File: src/rtl/mem_stage.sv
// mem_stage: memory-access stage between ALU and writeback.
// Moves 0, 1 or 2 bytes over a byte-wide req/ack bus.
module mem_stage (
  input  logic        I_clk,
  input  logic        I_reset_n,
  input  logic        I_enable,
  input  logic [15:0] I_alu_out,
  input  logic [15:0] I_store_data,
  input  logic        I_write_rD,
  input  logic        I_write_pc,
  input  logic [1:0]  I_memory_mode,
  input  logic [1:0]  I_memory_size,
  output logic        O_mem_req,
  output logic        O_mem_we,
  output logic [15:0] O_mem_addr,
  output logic [7:0]  O_mem_wdata,
  input  logic [7:0]  I_mem_rdata,
  input  logic        I_mem_ack,
  output logic [15:0] O_result,
  output logic        O_write_rD,
  output logic        O_write_pc,
  output logic        O_done,
  output logic        O_busy
);

  localparam logic [1:0] MEM_NOP   = 2'd0;
  localparam logic [1:0] MEM_READ  = 2'd1;
  localparam logic [1:0] MEM_WRITE = 2'd2;

  typedef enum logic [1:0] {
    S_IDLE,
    S_XLO,
    S_XHI,
    S_DONE
  } state_e;

  state_e      state_q, state_d;
  logic [15:0] addr_q, addr_d;
  logic [15:0] sdata_q, sdata_d;
  logic [15:0] res_q, res_d;
  logic        rd_q, rd_d;
  logic        wr_q, wr_d;
  logic        sz2_q, sz2_d;
  logic        wrd_q, wrd_d;
  logic        wpc_q, wpc_d;
  logic        in_rd, in_wr;

  assign in_rd = (I_memory_mode == MEM_READ);
  assign in_wr = (I_memory_mode == MEM_WRITE);

  always_comb begin
    state_d = state_q;
    addr_d  = addr_q;
    sdata_d = sdata_q;
    res_d   = res_q;
    rd_d    = rd_q;
    wr_d    = wr_q;
    sz2_d   = sz2_q;
    wrd_d   = wrd_q;
    wpc_d   = wpc_q;
    unique case (state_q)
      S_IDLE: begin
        if (I_enable) begin
          addr_d  = I_alu_out;
          sdata_d = I_store_data;
          rd_d    = in_rd;
          wr_d    = in_wr;
          sz2_d   = (I_memory_size == 2'd2);
          wrd_d   = I_write_rD & ~in_wr;
          wpc_d   = I_write_pc & ~in_wr;
          // reads build the result from zero; others pass alu_out
          res_d   = in_rd ? 16'h0000 : I_alu_out;
          state_d = (in_rd | in_wr) ? S_XLO : S_DONE;
        end
      end
      S_XLO: begin
        if (I_mem_ack) begin
          if (rd_q) res_d[7:0] = I_mem_rdata;
          state_d = sz2_q ? S_XHI : S_DONE;
        end
      end
      S_XHI: begin
        if (I_mem_ack) begin
          if (rd_q) res_d[15:8] = I_mem_rdata;
          state_d = S_DONE;
        end
      end
      S_DONE:  state_d = S_IDLE;
      default: state_d = S_IDLE;
    endcase
  end

  always_ff @(posedge I_clk or negedge I_reset_n) begin
    if (!I_reset_n) begin
      state_q <= S_IDLE;
      addr_q  <= 16'h0000;
      sdata_q <= 16'h0000;
      res_q   <= 16'h0000;
      rd_q    <= 1'b0;
      wr_q    <= 1'b0;
      sz2_q   <= 1'b0;
      wrd_q   <= 1'b0;
      wpc_q   <= 1'b0;
    end else begin
      state_q <= state_d;
      addr_q  <= addr_d;
      sdata_q <= sdata_d;
      res_q   <= res_d;
      rd_q    <= rd_d;
      wr_q    <= wr_d;
      sz2_q   <= sz2_d;
      wrd_q   <= wrd_d;
      wpc_q   <= wpc_d;
    end
  end

  logic lo, hi, done;
  assign lo   = (state_q == S_XLO);
  assign hi   = (state_q == S_XHI);
  assign done = (state_q == S_DONE);

  assign O_mem_req   = lo | hi;
  assign O_mem_we    = (lo | hi) & wr_q;
  assign O_mem_addr  = hi ? (addr_q + 16'd1)
                     : (lo ? addr_q : 16'h0000);
  assign O_mem_wdata = hi ? sdata_q[15:8]
                     : (lo ? sdata_q[7:0] : 8'h00);

  // writeback bundle is only driven while the done strobe is up
  assign O_result   = done ? res_q : 16'h0000;
  assign O_write_rD = done & wrd_q;
  assign O_write_pc = done & wpc_q;
  assign O_done     = done;
  assign O_busy     = (state_q != S_IDLE);

endmodule

File: config.mk
export PLATFORM = asap7
export DESIGN_NAME = mem_stage
export DESIGN_NICKNAME = d
export VERILOG_FILES = /design/src/rtl/mem_stage.sv
export SDC_FILE = /design/constraint.sdc
export NUM_CORES = 1
export LEC_CHECK = 0
export BUFFER_PORTS_ARGS = -buffer_cell BUFx2_ASAP7_75t_R
export CAP_MARGIN = 15
export CELL_PAD_IN_SITES_DETAIL_PLACEMENT = 0
export CELL_PAD_IN_SITES_GLOBAL_PLACEMENT = 1
export CORE_AREA = 3 3 13.3 13.5
export CORNER = BC
export DETAILED_ROUTE_END_ITERATION = 12
export DIE_AREA = 0 0 16.3 16.5
export GPL_ROUTABILITY_DRIVEN = 1
export HOLD_SLACK_MARGIN = 12.0
export PLACE_DENSITY_LB_ADDON = 0.1
export SLEW_MARGIN = 40
export SYNTH_ARGS = -nofsm -noshare
export SYNTH_HDL_FRONTEND = slang
export SYNTH_SLANG_ARGS = --single-unit
File: constraint.sdc
# times in ps, capacitances in fF
create_clock -name I_clk -period 430 [get_ports I_clk]
set_input_delay 43 -clock I_clk [delete_from_list [all_inputs] [get_ports I_clk]]
set_output_delay 43 -clock I_clk [all_outputs]
set_load 2 [all_outputs]
Word-level counts from Yosys, hierarchy flattened --
Index checks and enable logic that the tools add are counted.
Word-level totals: word-level logic and storage cells 55, bits in registers 55, output and inout bits 46, bits of input ports 50
Cells by class: muxes and demuxes 17, eq/ne operators 11, $add $sub $neg 1, bitwise operators 8, reductions and logical operators 8
Operator list (count):
- 16-bit 2-to-1 mux | 5
- 8-bit 2-to-1 mux | 4
- 8-bit one-hot mux with 2 select lines | 2
- 16-bit by 1-bit adder with 16-bit output, second input constant | 1
- 2-bit inequality test, second input constant | 5
- 2-bit == test, second input constant | 4
- 2-bit 2-to-1 mux | 4
- 2-bit one-hot mux with 4 select lines | 1
- 4-bit AND reduction | 2
- 2-bit nonzero test | 3
- 1-bit AND | 5
- 2-bit by 1-bit == test with 1-bit output, second input constant | 2
- 3-bit AND reduction | 1
- 2-bit zero test | 1
- 1-bit OR | 2
- 2-bit AND reduction | 1
- 1-bit 2-to-1 mux | 1
- 1-bit inverter | 1

Longest topological paths before layout --
Gate-level depths: netlist of run 1.
depth after elaboration 5, depth in mapped cells 6, mapped depth without buffers 5

Worst setup path before layout of run 1 --
OpenSTA, ideal clock, no wires.
path type reg-to-output, start point register addr_q[1], end point output O_mem_addr[8], arrival time 172.6 ps, buffers on the path 1, required time 387.0 ps, slack 214.4 ps, stages on the path, launching flop included 6, cells stage by stage DFFASRHQNx1 -> OR3x1 -> BUFx6f -> OR5x1 -> XOR2x2 -> AND2x4
Between the ends: word-level cells in the longest chain between the ends 2
Ends and longest elaborated chain:
- start: declaration | RTL line 38 | logic [15:0] addr_q, addr_d;
- start signal: assignment | RTL line 106 | addr_q <= addr_d;
- 16-bit by 1-bit adder with 16-bit output | RTL line 124 | assign O_mem_addr = hi ? (addr_q + 16'd1)
- 16-bit 2-to-1 mux | RTL line 124
- end: declaration | RTL line 15 | output logic [15:0] O_mem_addr,
Every way passes these cells.

Worst setup path after layout of run 1 --
start point register state_q[0], end point output O_mem_addr[15]
Between the ends: word-level cells in the longest chain between the ends 3, elaborated cells on any way between the ends 4, those cells by class eq/ne: 2; mux: 2
Ends and longest elaborated chain:
- start: declaration | RTL line 37 | state_e state_q, state_d;
- start signal: assignment | RTL line 105 | state_q <= state_d;
- 2-bit by 1-bit == test with 1-bit output | RTL line 118 | assign lo = (state_q == S_XLO);
- 16-bit 2-to-1 mux | RTL line 125 | : (lo ? addr_q : 16'h0000);
- 16-bit 2-to-1 mux (*) | RTL line 124
Mark *: on every way between the ends. The rest lies on a longest branch, timed or not.

==> results of run 1 <==
==> cell families after synthesis <==
kind of cell           after synthesis  synth area share
flip-flops                          55            0.4373
buffers and inverters               58           0.07584
XOR/XNOR                             7           0.02355
other                                1         0.0009174
AO/OA/AOI/OAI                      116            0.2566
AND/OR/NAND/NOR                    106            0.2058
==> metal layers <==
layer / vias to the layer above / global-route usage
M2: 2003 / 0.1162
M1: 1450 / -
M7: - / 0
M4: 66 / 0.03271
M6: 0 / 0
M5: 2 / 0.03213
M3: 232 / 0.09519
==> sequential cells by signal, summed over array words and instances, names as in the netlist <==
signal and count:
sz2_q 1, wr_q 1, sdata_q 16, addr_q 16, res_q 16, wrd_q 1, rd_q 1, wpc_q 1
state_q 2
==> power by group through the flow <==
| stage | logic [mW] | clock network [mW] | registers (mW) |
|---|---|---|---|
| final | 0.707 | 0.0996 | 0.445 |
| after global routing | 0.748 | 0.106 | 0.452 |
| after CTS | 0.714 | 0.102 | 0.444 |
| after detailed placement | 0.707 | 0 | 0.450 |
| after global placement | 0.702 | 0 | 0.451 |
| after floorplan | 0.601 | 0 | 0.421 |
==> cell type report <==
| cell class | instances | area [sq um] | area share |
|---|---|---|---|
| well taps | 76 | 2.216 | 0.03649 |
| inverters | 34 | 1.502 | 0.02473 |
| multi-input cells | 229 | 23.18 | 0.3818 |
| clock buffers | 8 | 0.7873 | 0.01297 |
| repair buffers | 127 | 9.783 | 0.1611 |
| flip-flops and latches | 55 | 20.85 | 0.3433 |
| tie cells | 55 | 2.406 | 0.03962 |
==> critical path, delay by kind of cell (launching register included) <==
kind / cells / cell delay [ps]
AOI/OAI and AO/OA: 1 / 19
buffers and inverters: 2 / 64
DFF: 1 / 98
and+or+nand+nor: 2 / 73
==> layout by cell type, fill, tap and decap left out, types with 7 or more instances in the layout <==
cell	instances
DFFASRHQNx1	55
OA21x2	18
BUFx2	129
OAI22x1	10
AO32x1	17
TIEHIx1	55
AND2x2	12
INVx1	33
OR3x1	8
AO21x1	56
NOR2x1	50
AND3x1	7
==> through the flow <==
| stage | instance area (sq um) | hold WS (ps) | cells | setup slack (ps) |
|---|---|---|---|---|
| 6_report | 60.73 | 15.91 | 584 | 81.05 |
| 2_1_floorplan | 50.04 | 26.10 | 397 | 214.4 |
| 3_5_place_dp | 57.26 | 38.84 | 546 | 135.2 |
| 3_3_place_gp | 57.26 | 38.97 | 546 | 137.2 |
| 4_1_cts | 59.94 | 13.85 | 580 | 82.79 |
| 5_1_grt | 60.73 | 12.51 | 584 | 68.98 |
==> worst min-delay path by stage <==
stage | cells past startpoint | slack (ps) | end
finish | 2 | 16 | state_q[1]
detailed placement | 1 | 39 | sz2_q
CTS | 4 | 14 | sz2_q
global route | 4 | 13 | sz2_q
global placement | 1 | 39 | sz2_q
floorplan | 0 | 26 | addr_q[0]
==> timing repair <==
action,4_1_cts,5_1_grt
hold endpoints to repair,26,8
resized for setup,0,0
hold buffers,26,2
setup buffers,0,0
==> run metrics, run 1 <==
status=complete, no violations; DR vias=approximately 3,800; Iter 0 DRT Violations=98; Filler Cell Count=about 610; H-tree level count=2; clock buffer depth=2; worst path cell trace=INVx2 -> OR5x1 -> OR4x1 -> AO21x2 -> BUFx2; logic gate share of total power=0.565; drt drc=0; routed wl M3=between 500 and 600 um; Die Area=~270 sq um; Worst Path Class, Setup=flop to output port; GRT Residual Overflow=0; Clock transition at path regs=between 30 and 40 ps; Synth Area per Inst=0.1390 sq um; FF-to-FF path depth=4; M4 WL=~180 um; Yosys reg bits=55; WL/cell=approximately 2.2 um; core area=between 100 and 150 sq um; Final Slew Violations=0; hold path start=I_mem_ack; Clock Latency Late Sink=approximately 43 ps; Internal Power=between 0.7 and 0.8 mW; Clk pwr share=0.080; Hold Path Class=input port to flop; gpl congestion=0.5246; Worst Path Required=387 ps; cell row count=38; CP arrival=about 300 ps; top_reg_cell synth=DFFASRHQNx1; GRT Util Overall=0.05568; most common cell in the synthesized netlist=AO21x1; register area share after synthesis=0.4373; Post-Route WL=between 1 and 1.5 mm; worst-margin pin slew=139.0 ps; Setup Skew=4.072 ps; IO Port Bufs=95; setup_tns=0 ps; CTS tree=done; start of the worst register-to-register path=state_q[0]; Synth cell types=35; hpwl dp=approximately 1 mm; sw power=0.5232 mW; CP max stage delay=98 ps; clock sinks=between 50 and 60; # IOs=between 90 and 100; Net Sw Frac=0.4181; Post-DRT Antenna Nets=0; M2 wire length=about 440 um; top-area cell type share of the netlist area=0.4373; Post-Syn Area=47.68 sq um; RSZ-0062 raised after global routing=false; Root Buffer Master=BUFx2; fmax=roughly 2900 MHz; final setup vio count=0; Slew headroom=0.5657; CP endpoint kind=output port; Num CTS Buffers=5; Yosys top cell by area=DFFASRHQNx1; largest net degree at the start of global routing=56; r2r endpoint=addr_q[2]; Synth area leaders=DFFASRHQNx1 (44%), AO21x1 (10%), NOR2x1 (9.2%), AO32x1 (4.2%), OA21x2 (3.9%); Inserted Diodes=0; Tmin final=about 350 ps; Period Utilization, post-route=0.8115; cells after synthesis=343; vias per cell=around 6.4; Leakage=27.89 nW; sequential power share=0.355; final number of hold-violating endpoints=0; NumNets Final=~560; commonest cells in the netlist=AO21x1 (56), DFFASRHQNx1 (55), NOR2x1 (50); first-pass GRT wire length=roughly 1.9 mm; Area growth syn-to-layout=27.37%; fraction of layout cells with a size suffix above 1=0.3760; Die Wd=~16 um; reg2reg setup slack=134 ps; yosys warns=1; Starting Density=0.4529; Power Dens Cells=around 21,000 mW/mm^2; iteration count of the initial detailed-routing pass=4; fraction of registers with async set/reset=1.000; Critical Path Sink=O_mem_addr[15]; Core Util, Final=0.5769; Startpoint Class=flop; Max Cap Viol=0; largest fanout on the critical path=23; CP max-delay cell=DFFASRHQNx1; CP startpoint=state_q[0]; Max rail drop VDD=between 0.005 and 0.006 V; vias in the first global route=~3,400; Tot Pwr=1.251 mW; Die Y=about 17 um
(Power assumes the default switching activity.)
==> inputs of run 2 (changes only) <==
- CORE_AREA: 3 3 13.3 13.5 -> 3 3 13.8 14
- DIE_AREA: 0 0 16.3 16.5 -> 0 0 16.8 17
- clock period: 430 -> 360 ps (I/O delays scaled with it)
==> run metrics, run 2 (synthesis results as in run 1) <==
storage element area=20.85 sq um (unchanged); gpl congestion=0.5319 (+1.4%); Clock Latency Late Sink=46 ps (+3 ps); vias per cell=6.420 (about the same); Num CTS Buffers=5 (unchanged); hold path start=I_alu_out[14]; Clock transition at path regs=25 ps (-7 ps); worst-margin pin slew=86.79 ps (-52.17 ps); Power Dens Cells=24,160 mW/mm^2 (+17%); cell row count=39 (+2.6%); final number of hold-violating endpoints=0 (unchanged); H-tree level count=2 (unchanged); post-CTS sizing=0 (unchanged); CP endpoint kind=output port; Startpoint Class=flop; IO Port Bufs=95 (unchanged); Leakage=29.04 nW (+4.1%); Die Wd=16.80 um (+3.1%); CP max stage delay=55 ps (-43 ps); core area=113.2 sq um (+7.5%); clock sinks=55 (unchanged); first-pass GRT wire length=2.015 mm (+7.1%); post-place instance area=57.40 sq um (+0.25%); Max Cap Viol=0 (unchanged); drt drc=0 (unchanged); Hold Path Class=input port to flop; Area growth syn-to-layout=31.59%; logic gate share of total power=0.573 (+0.008); Period Utilization, post-route=0.8477; GRT Residual Overflow=0 (unchanged); sw power=0.6477 mW (+24%); iteration count of the initial detailed-routing pass=2 (-2); WL/cell=2.207 um (+0.85%); FF-to-FF path depth=5 (+1); Inserted Diodes=0 (unchanged); largest registers=addr_q: 16 flops, res_q: 16 flops, sdata_q: 16 flops; reg2reg setup slack=105 ps (-29 ps); Hold WS=12.88 ps (-3.037 ps); Slew headroom=0.7288 (+0.1630); hpwl dp=1.036 mm (+3.3%); r2r endpoint=sdata_q[0]; Tmin final=approximately 310 ps; most frequent cells in the layout=BUFx2 (145), AO21x1 (56), DFFASRHQNx1 (55), TIEHIx1 (55), NOR2x1 (50); setup_tns=0 ps (unchanged); fraction of layout cells with a size suffix above 1=0.4030 (+0.02703); CP max-delay cell=NAND2x1; RSZ-0062 raised after global routing=false; fmax=~3300 MHz; Die Area=285.6 sq um (+6.2%); multi-input logic area=23.18 sq um (unchanged); Worst Path Class, Setup=flop to output port; Design Area, Final=62.74 sq um (+3.3%); worst path bufs/invs=3 (+1); Filler Cell Count=650 (+6.4%); Post-Route WL=1.344 mm (+5.2%); sequential power share=0.343 (-0.012); Internal Power=0.8679 mW (+19%); Final Slew Violations=0 (unchanged); Root Buffer Master=BUFx4; commonest non-fill, non-tap cell in the layout=BUFx2; CP arrival=269 ps (-37 ps); GRT Util Overall=0.05527 (-0.0004065); worst hold stages=3 (+1); clock buffer depth=2 (unchanged); Iter 0 DRT Violations=70 (-29%); # hold bufs at CTS=44 (+69%); Net Sw Frac=0.4273 (+0.009275); dpl cells=549 (+0.55%); NumNets Final=580 (+4.1%); Post-DRT Antenna Nets=0 (unchanged); Clk pwr share=0.083 (+0.003); Max rail drop VDD=0.007777 V (+38%); Die Y=17 um (+3.0%); DR vias=3,910 (+4.2%); # IOs=96 (unchanged); final setup vio count=0 (unchanged); CTS tree=done; largest net degree at the start of global routing=56 (unchanged); largest fanout on the critical path=26 (+13%); Worst Path Required=324 ps (-63 ps); Setup Skew=4.201 ps (+0.1291 ps); Starting Density=0.4213 (-0.03157); delay-heaviest family, CP=buffers and inverters; worst path cell trace=BUFx3 -> INVx1 -> NAND2x1 -> OAI22x1 -> BUFx2; vias in the first global route=3,640 (+6.4%); final cell count without fillers=609 (+4.3%); number of post-CTS setup repair buffers=0 (unchanged); status=complete, no violations; WHS Endpoint=addr_q[14]; start of the worst register-to-register path=state_q[0]
run 2: cell types whose count changed in the layout (fill, tap and decap cells not counted), sizes merged:
cell     delta
BUF        +20
CKINVDC     +1
INV         +2
run 2: how the worst max path moves through the flow:
| stage | startpoint | endpoint | cells past startpoint |
|---|---|---|---|
| floorplan | addr_q[1] | O_mem_addr[8] | 5 |
| global placement | state_q[0] | sdata_q[11] | 5 |
| detailed placement | state_q[1] | O_mem_wdata[0] | 5 |
| CTS | state_q[1] | O_mem_wdata[0] | 5 |
| global route | state_q[1] | O_mem_wdata[1] | 5 |
| finish | state_q[1] | O_mem_wdata[1] | 5 |
run 2: power by group through the flow:
stage          clock network [mW]  logic, mW  registers, mW
3_5_place_dp                    0      0.862          0.528
3_3_place_gp                    0      0.856          0.528
2_1_floorplan                   0      0.718          0.503
6_report                    0.126      0.869          0.520
4_1_cts                     0.129      0.876          0.521
5_1_grt                     0.135      0.921          0.529
run 2: tightest hold or removal path: stages:
cell and delay [ps]:
BUFx2 12, AND2x2 14, AO21x1 12
run 2: through the flow:
| step | utilization | setup slack, ps | power, mW |
|---|---|---|---|
| floorplan | - | 151.4 | 1.220 |
| global placement | 0.5073 | 117.9 | 1.384 |
| detailed placement | 0.5073 | 112.5 | 1.391 |
| CTS | 0.5449 | 59.62 | 1.526 |
| global route | 0.5544 | 51.06 | 1.584 |
| finish | 0.5544 | 54.81 | 1.516 |
run 2: layer usage:
layer  vias to the layer above  global-route usage  routed length [um]
M4                          56             0.03629                 203
M3                         244             0.09165                 542
M1                        1496                   -                   -
M2                        2114              0.1193                 494
M6                           0                   0                   0
M7                           -                   0                   0
M5                           0             0.02719                 103
run 2: cell type report:
type                            count  share of cell area
Clock inverter                      3            0.008599
Tie cell                           55             0.03835
Timing Repair Buffer              150              0.1829
Clock buffer                        5            0.008134
Tap cell                           78             0.03625
Inverter                           34             0.02394
Sequential cell                    55              0.3323
Multi-Input combinational cell    229              0.3695
==> inputs of run 3 (changes only) <==
- clock period: 360 -> 295 ps (I/O delays scaled with it)
==> run metrics, run 3 (synthesis results as in run 1) <==
Max Cap Viol=0 (unchanged); NumNets Final=602 (+3.8%); drt drc=0 (unchanged); dpl cells=550 (+0.18%); Tmin final=roughly 280 ps; clock buffer depth=2 (unchanged); Net Sw Frac=0.4248 (-0.002519); CTS tree=done; GRT Util Overall=0.05591 (+0.0006378); WL/cell=2.144 um (-2.8%); post-place instance area=57.55 sq um (+0.25%); final setup vio count=0 (unchanged); largest registers=addr_q: 16 flops, res_q: 16 flops, sdata_q: 16 flops; IO Port Bufs=95 (unchanged); vias in the first global route=3,605 (-0.96%); worst-margin pin slew=99.50 ps (+12.71 ps); grt peak-use layer=M2; Internal Power=1.070 mW (+23%); Power Dens Cells=28,940 mW/mm^2 (+20%); Die Wd=16.80 um (unchanged); delay-heaviest family, CP=simple AND/OR/NAND/NOR gates; cell row count=39 (unchanged); Hold Path Class=input port to async pin; Tot Pwr=1.861 mW (+23%); DR vias=3,930 (+0.51%); Root Buffer Master=BUFx4; iteration count of the initial detailed-routing pass=4 (+2); core area=113.2 sq um (unchanged); CP max stage delay=62 ps (+7 ps); Worst Path Required=266 ps (-58 ps); clock sinks=55 (unchanged); Startpoint Class=flop; Area growth syn-to-layout=34.86%; Post-Route WL=1.353 mm (+0.67%); Starting Density=0.4213 (unchanged); post-CTS sizing=0 (unchanged); Hold WS=12.73 ps (-0.1466 ps); most frequent cells in the layout=BUFx2 (166), AO21x1 (56), DFFASRHQNx1 (55), TIEHIx1 (55), NOR2x1 (50); largest net degree at the start of global routing=61 (+8.9%); Slew headroom=0.6891 (-0.03970); M4 Usage GRT=0.03793 (+0.001637); reg2reg setup slack=73 ps (-32 ps); CP max-delay cell=DFFASRHQNx1; fraction of layout cells with a size suffix above 1=0.4268 (+0.02375); status=complete, no violations; gpl congestion=0.5572 (+4.8%); final cell count without fillers=631 (+3.6%); M2 usage=0.1207 (+0.001407); worst path bufs/invs=1 (-2); CP arrival=251 ps (-18 ps); final number of hold-violating endpoints=0 (unchanged); CP endpoint kind=output port; hpwl dp=1.030 mm (-0.58%); Leakage=29.98 nW (+3.3%); worst path cell trace=OR3x1 -> OR5x1 -> XOR2x2 -> AND2x4 -> BUFx2; Num CTS Buffers=5 (unchanged); Inserted Diodes=0 (unchanged); fmax=roughly 3600 MHz; Die Y=17 um (unchanged); Iter 0 DRT Violations=117 (+67%); M3 Use GR=0.09395 (+0.002296); Design Area, Final=64.30 sq um (+2.5%); Die Area=285.6 sq um (unchanged); sw power=0.7904 mW (+22%); Period Utilization, post-route=0.9510; Post-DRT Antenna Nets=0 (unchanged); Clock Latency Late Sink=45 ps (-2 ps); Clk pwr share=0.079 (-0.004); commonest non-fill, non-tap cell in the layout=BUFx2; setup_tns=0 ps (unchanged); Final Slew Violations=0 (unchanged); first-pass GRT wire length=2.025 mm (+0.50%); # IOs=96 (unchanged); logic gate share of total power=0.580 (+0.007); largest fanout on the critical path=9 (-65%); vias per cell=6.228 (-3.0%); Setup Skew=2.990 ps (-1.211 ps); GRT Residual Overflow=0 (unchanged); RSZ-0062 raised after global routing=false; Clock transition at path regs=24 ps (about the same); H-tree level count=2 (unchanged); Max rail drop VDD=0.01221 V (+57%); Worst Path Class, Setup=flop to output port; sequential power share=0.341 (-0.002)
## run 3: cell types whose count changed in the layout (fill, tap and decap cells not counted)
cell and delta:
INVx3 +1, BUFx12f +1, BUFx2 +21, CKINVDCx5p33 +1, INVx5 -1, BUFx16f -1, BUFx6f +1, CKINVDCx6p67 -1
## run 3: area by class of cell
type | instances | area, sq um
fillers | 668 | 48.86
multi-input cells | 229 | 23.18
flip-flops and latches | 55 | 20.85
repair buffers | 172 | 13.09
tie cells | 55 | 2.406
well taps | 78 | 2.274
inverters | 34 | 1.502
clock buffers | 5 | 0.5103
clock inverters | 3 | 0.4811
## run 3: per-layer routing
| metal | up-vias | routed length (um) |
|---|---|---|
| M2 | 2072 | 500 |
| M7 | - | 0 |
| M6 | 0 | 0 |
| M5 | 0 | 91 |
| M4 | 60 | 204 |
| M3 | 258 | 557 |
| M1 | 1540 | - |
## run 3: path summary, 6_finish.rpt
check / from / endpoint / cells after the start
worst max-delay path: addr_q[0] / O_mem_addr[8] / 5
worst min-delay path: I_reset_n / sdata_q[9] / 4
worst max register to register: state_q[0] / sdata_q[3] / 5
worst min register to register: sz2_q / sz2_q / 2
max in group asynchronous: I_reset_n / res_q[3] / 5
min in group I_clk: I_enable / state_q[0] / 3
## run 3: per-stage QoR
| stage | util | setup WS (ps) |
|---|---|---|
| 2_1_floorplan | - | 92.86 |
| 3_3_place_gp | 0.5086 | 68.70 |
| 3_5_place_dp | 0.5086 | 67.64 |
| 4_1_cts | 0.5599 | 14.22 |
| 5_1_grt | 0.5682 | 8.207 |
| 6_report | 0.5682 | 14.45 |
## run 3: what timing repair did
item                                   CTS  global route
endpoints found under the hold margin   50            16
hold buffers                            66             5
setup buffers                            0             0
## run 3: worst min-delay path, cell delays in order
cell and delay (ps):
BUFx2 10, BUFx2 11, BUFx2 15, BUFx12f 15
## run 3: power groups by stage
stage / sequential (mW) / clock (mW) / combinational (mW)
after floorplan: 0.613 / 0 / 0.876
after global placement: 0.644 / 0 / 1.06
after detailed placement: 0.645 / 0 / 1.06
after CTS: 0.636 / 0.152 / 1.09
after global routing: 0.644 / 0.158 / 1.14
final: 0.634 / 0.147 / 1.08
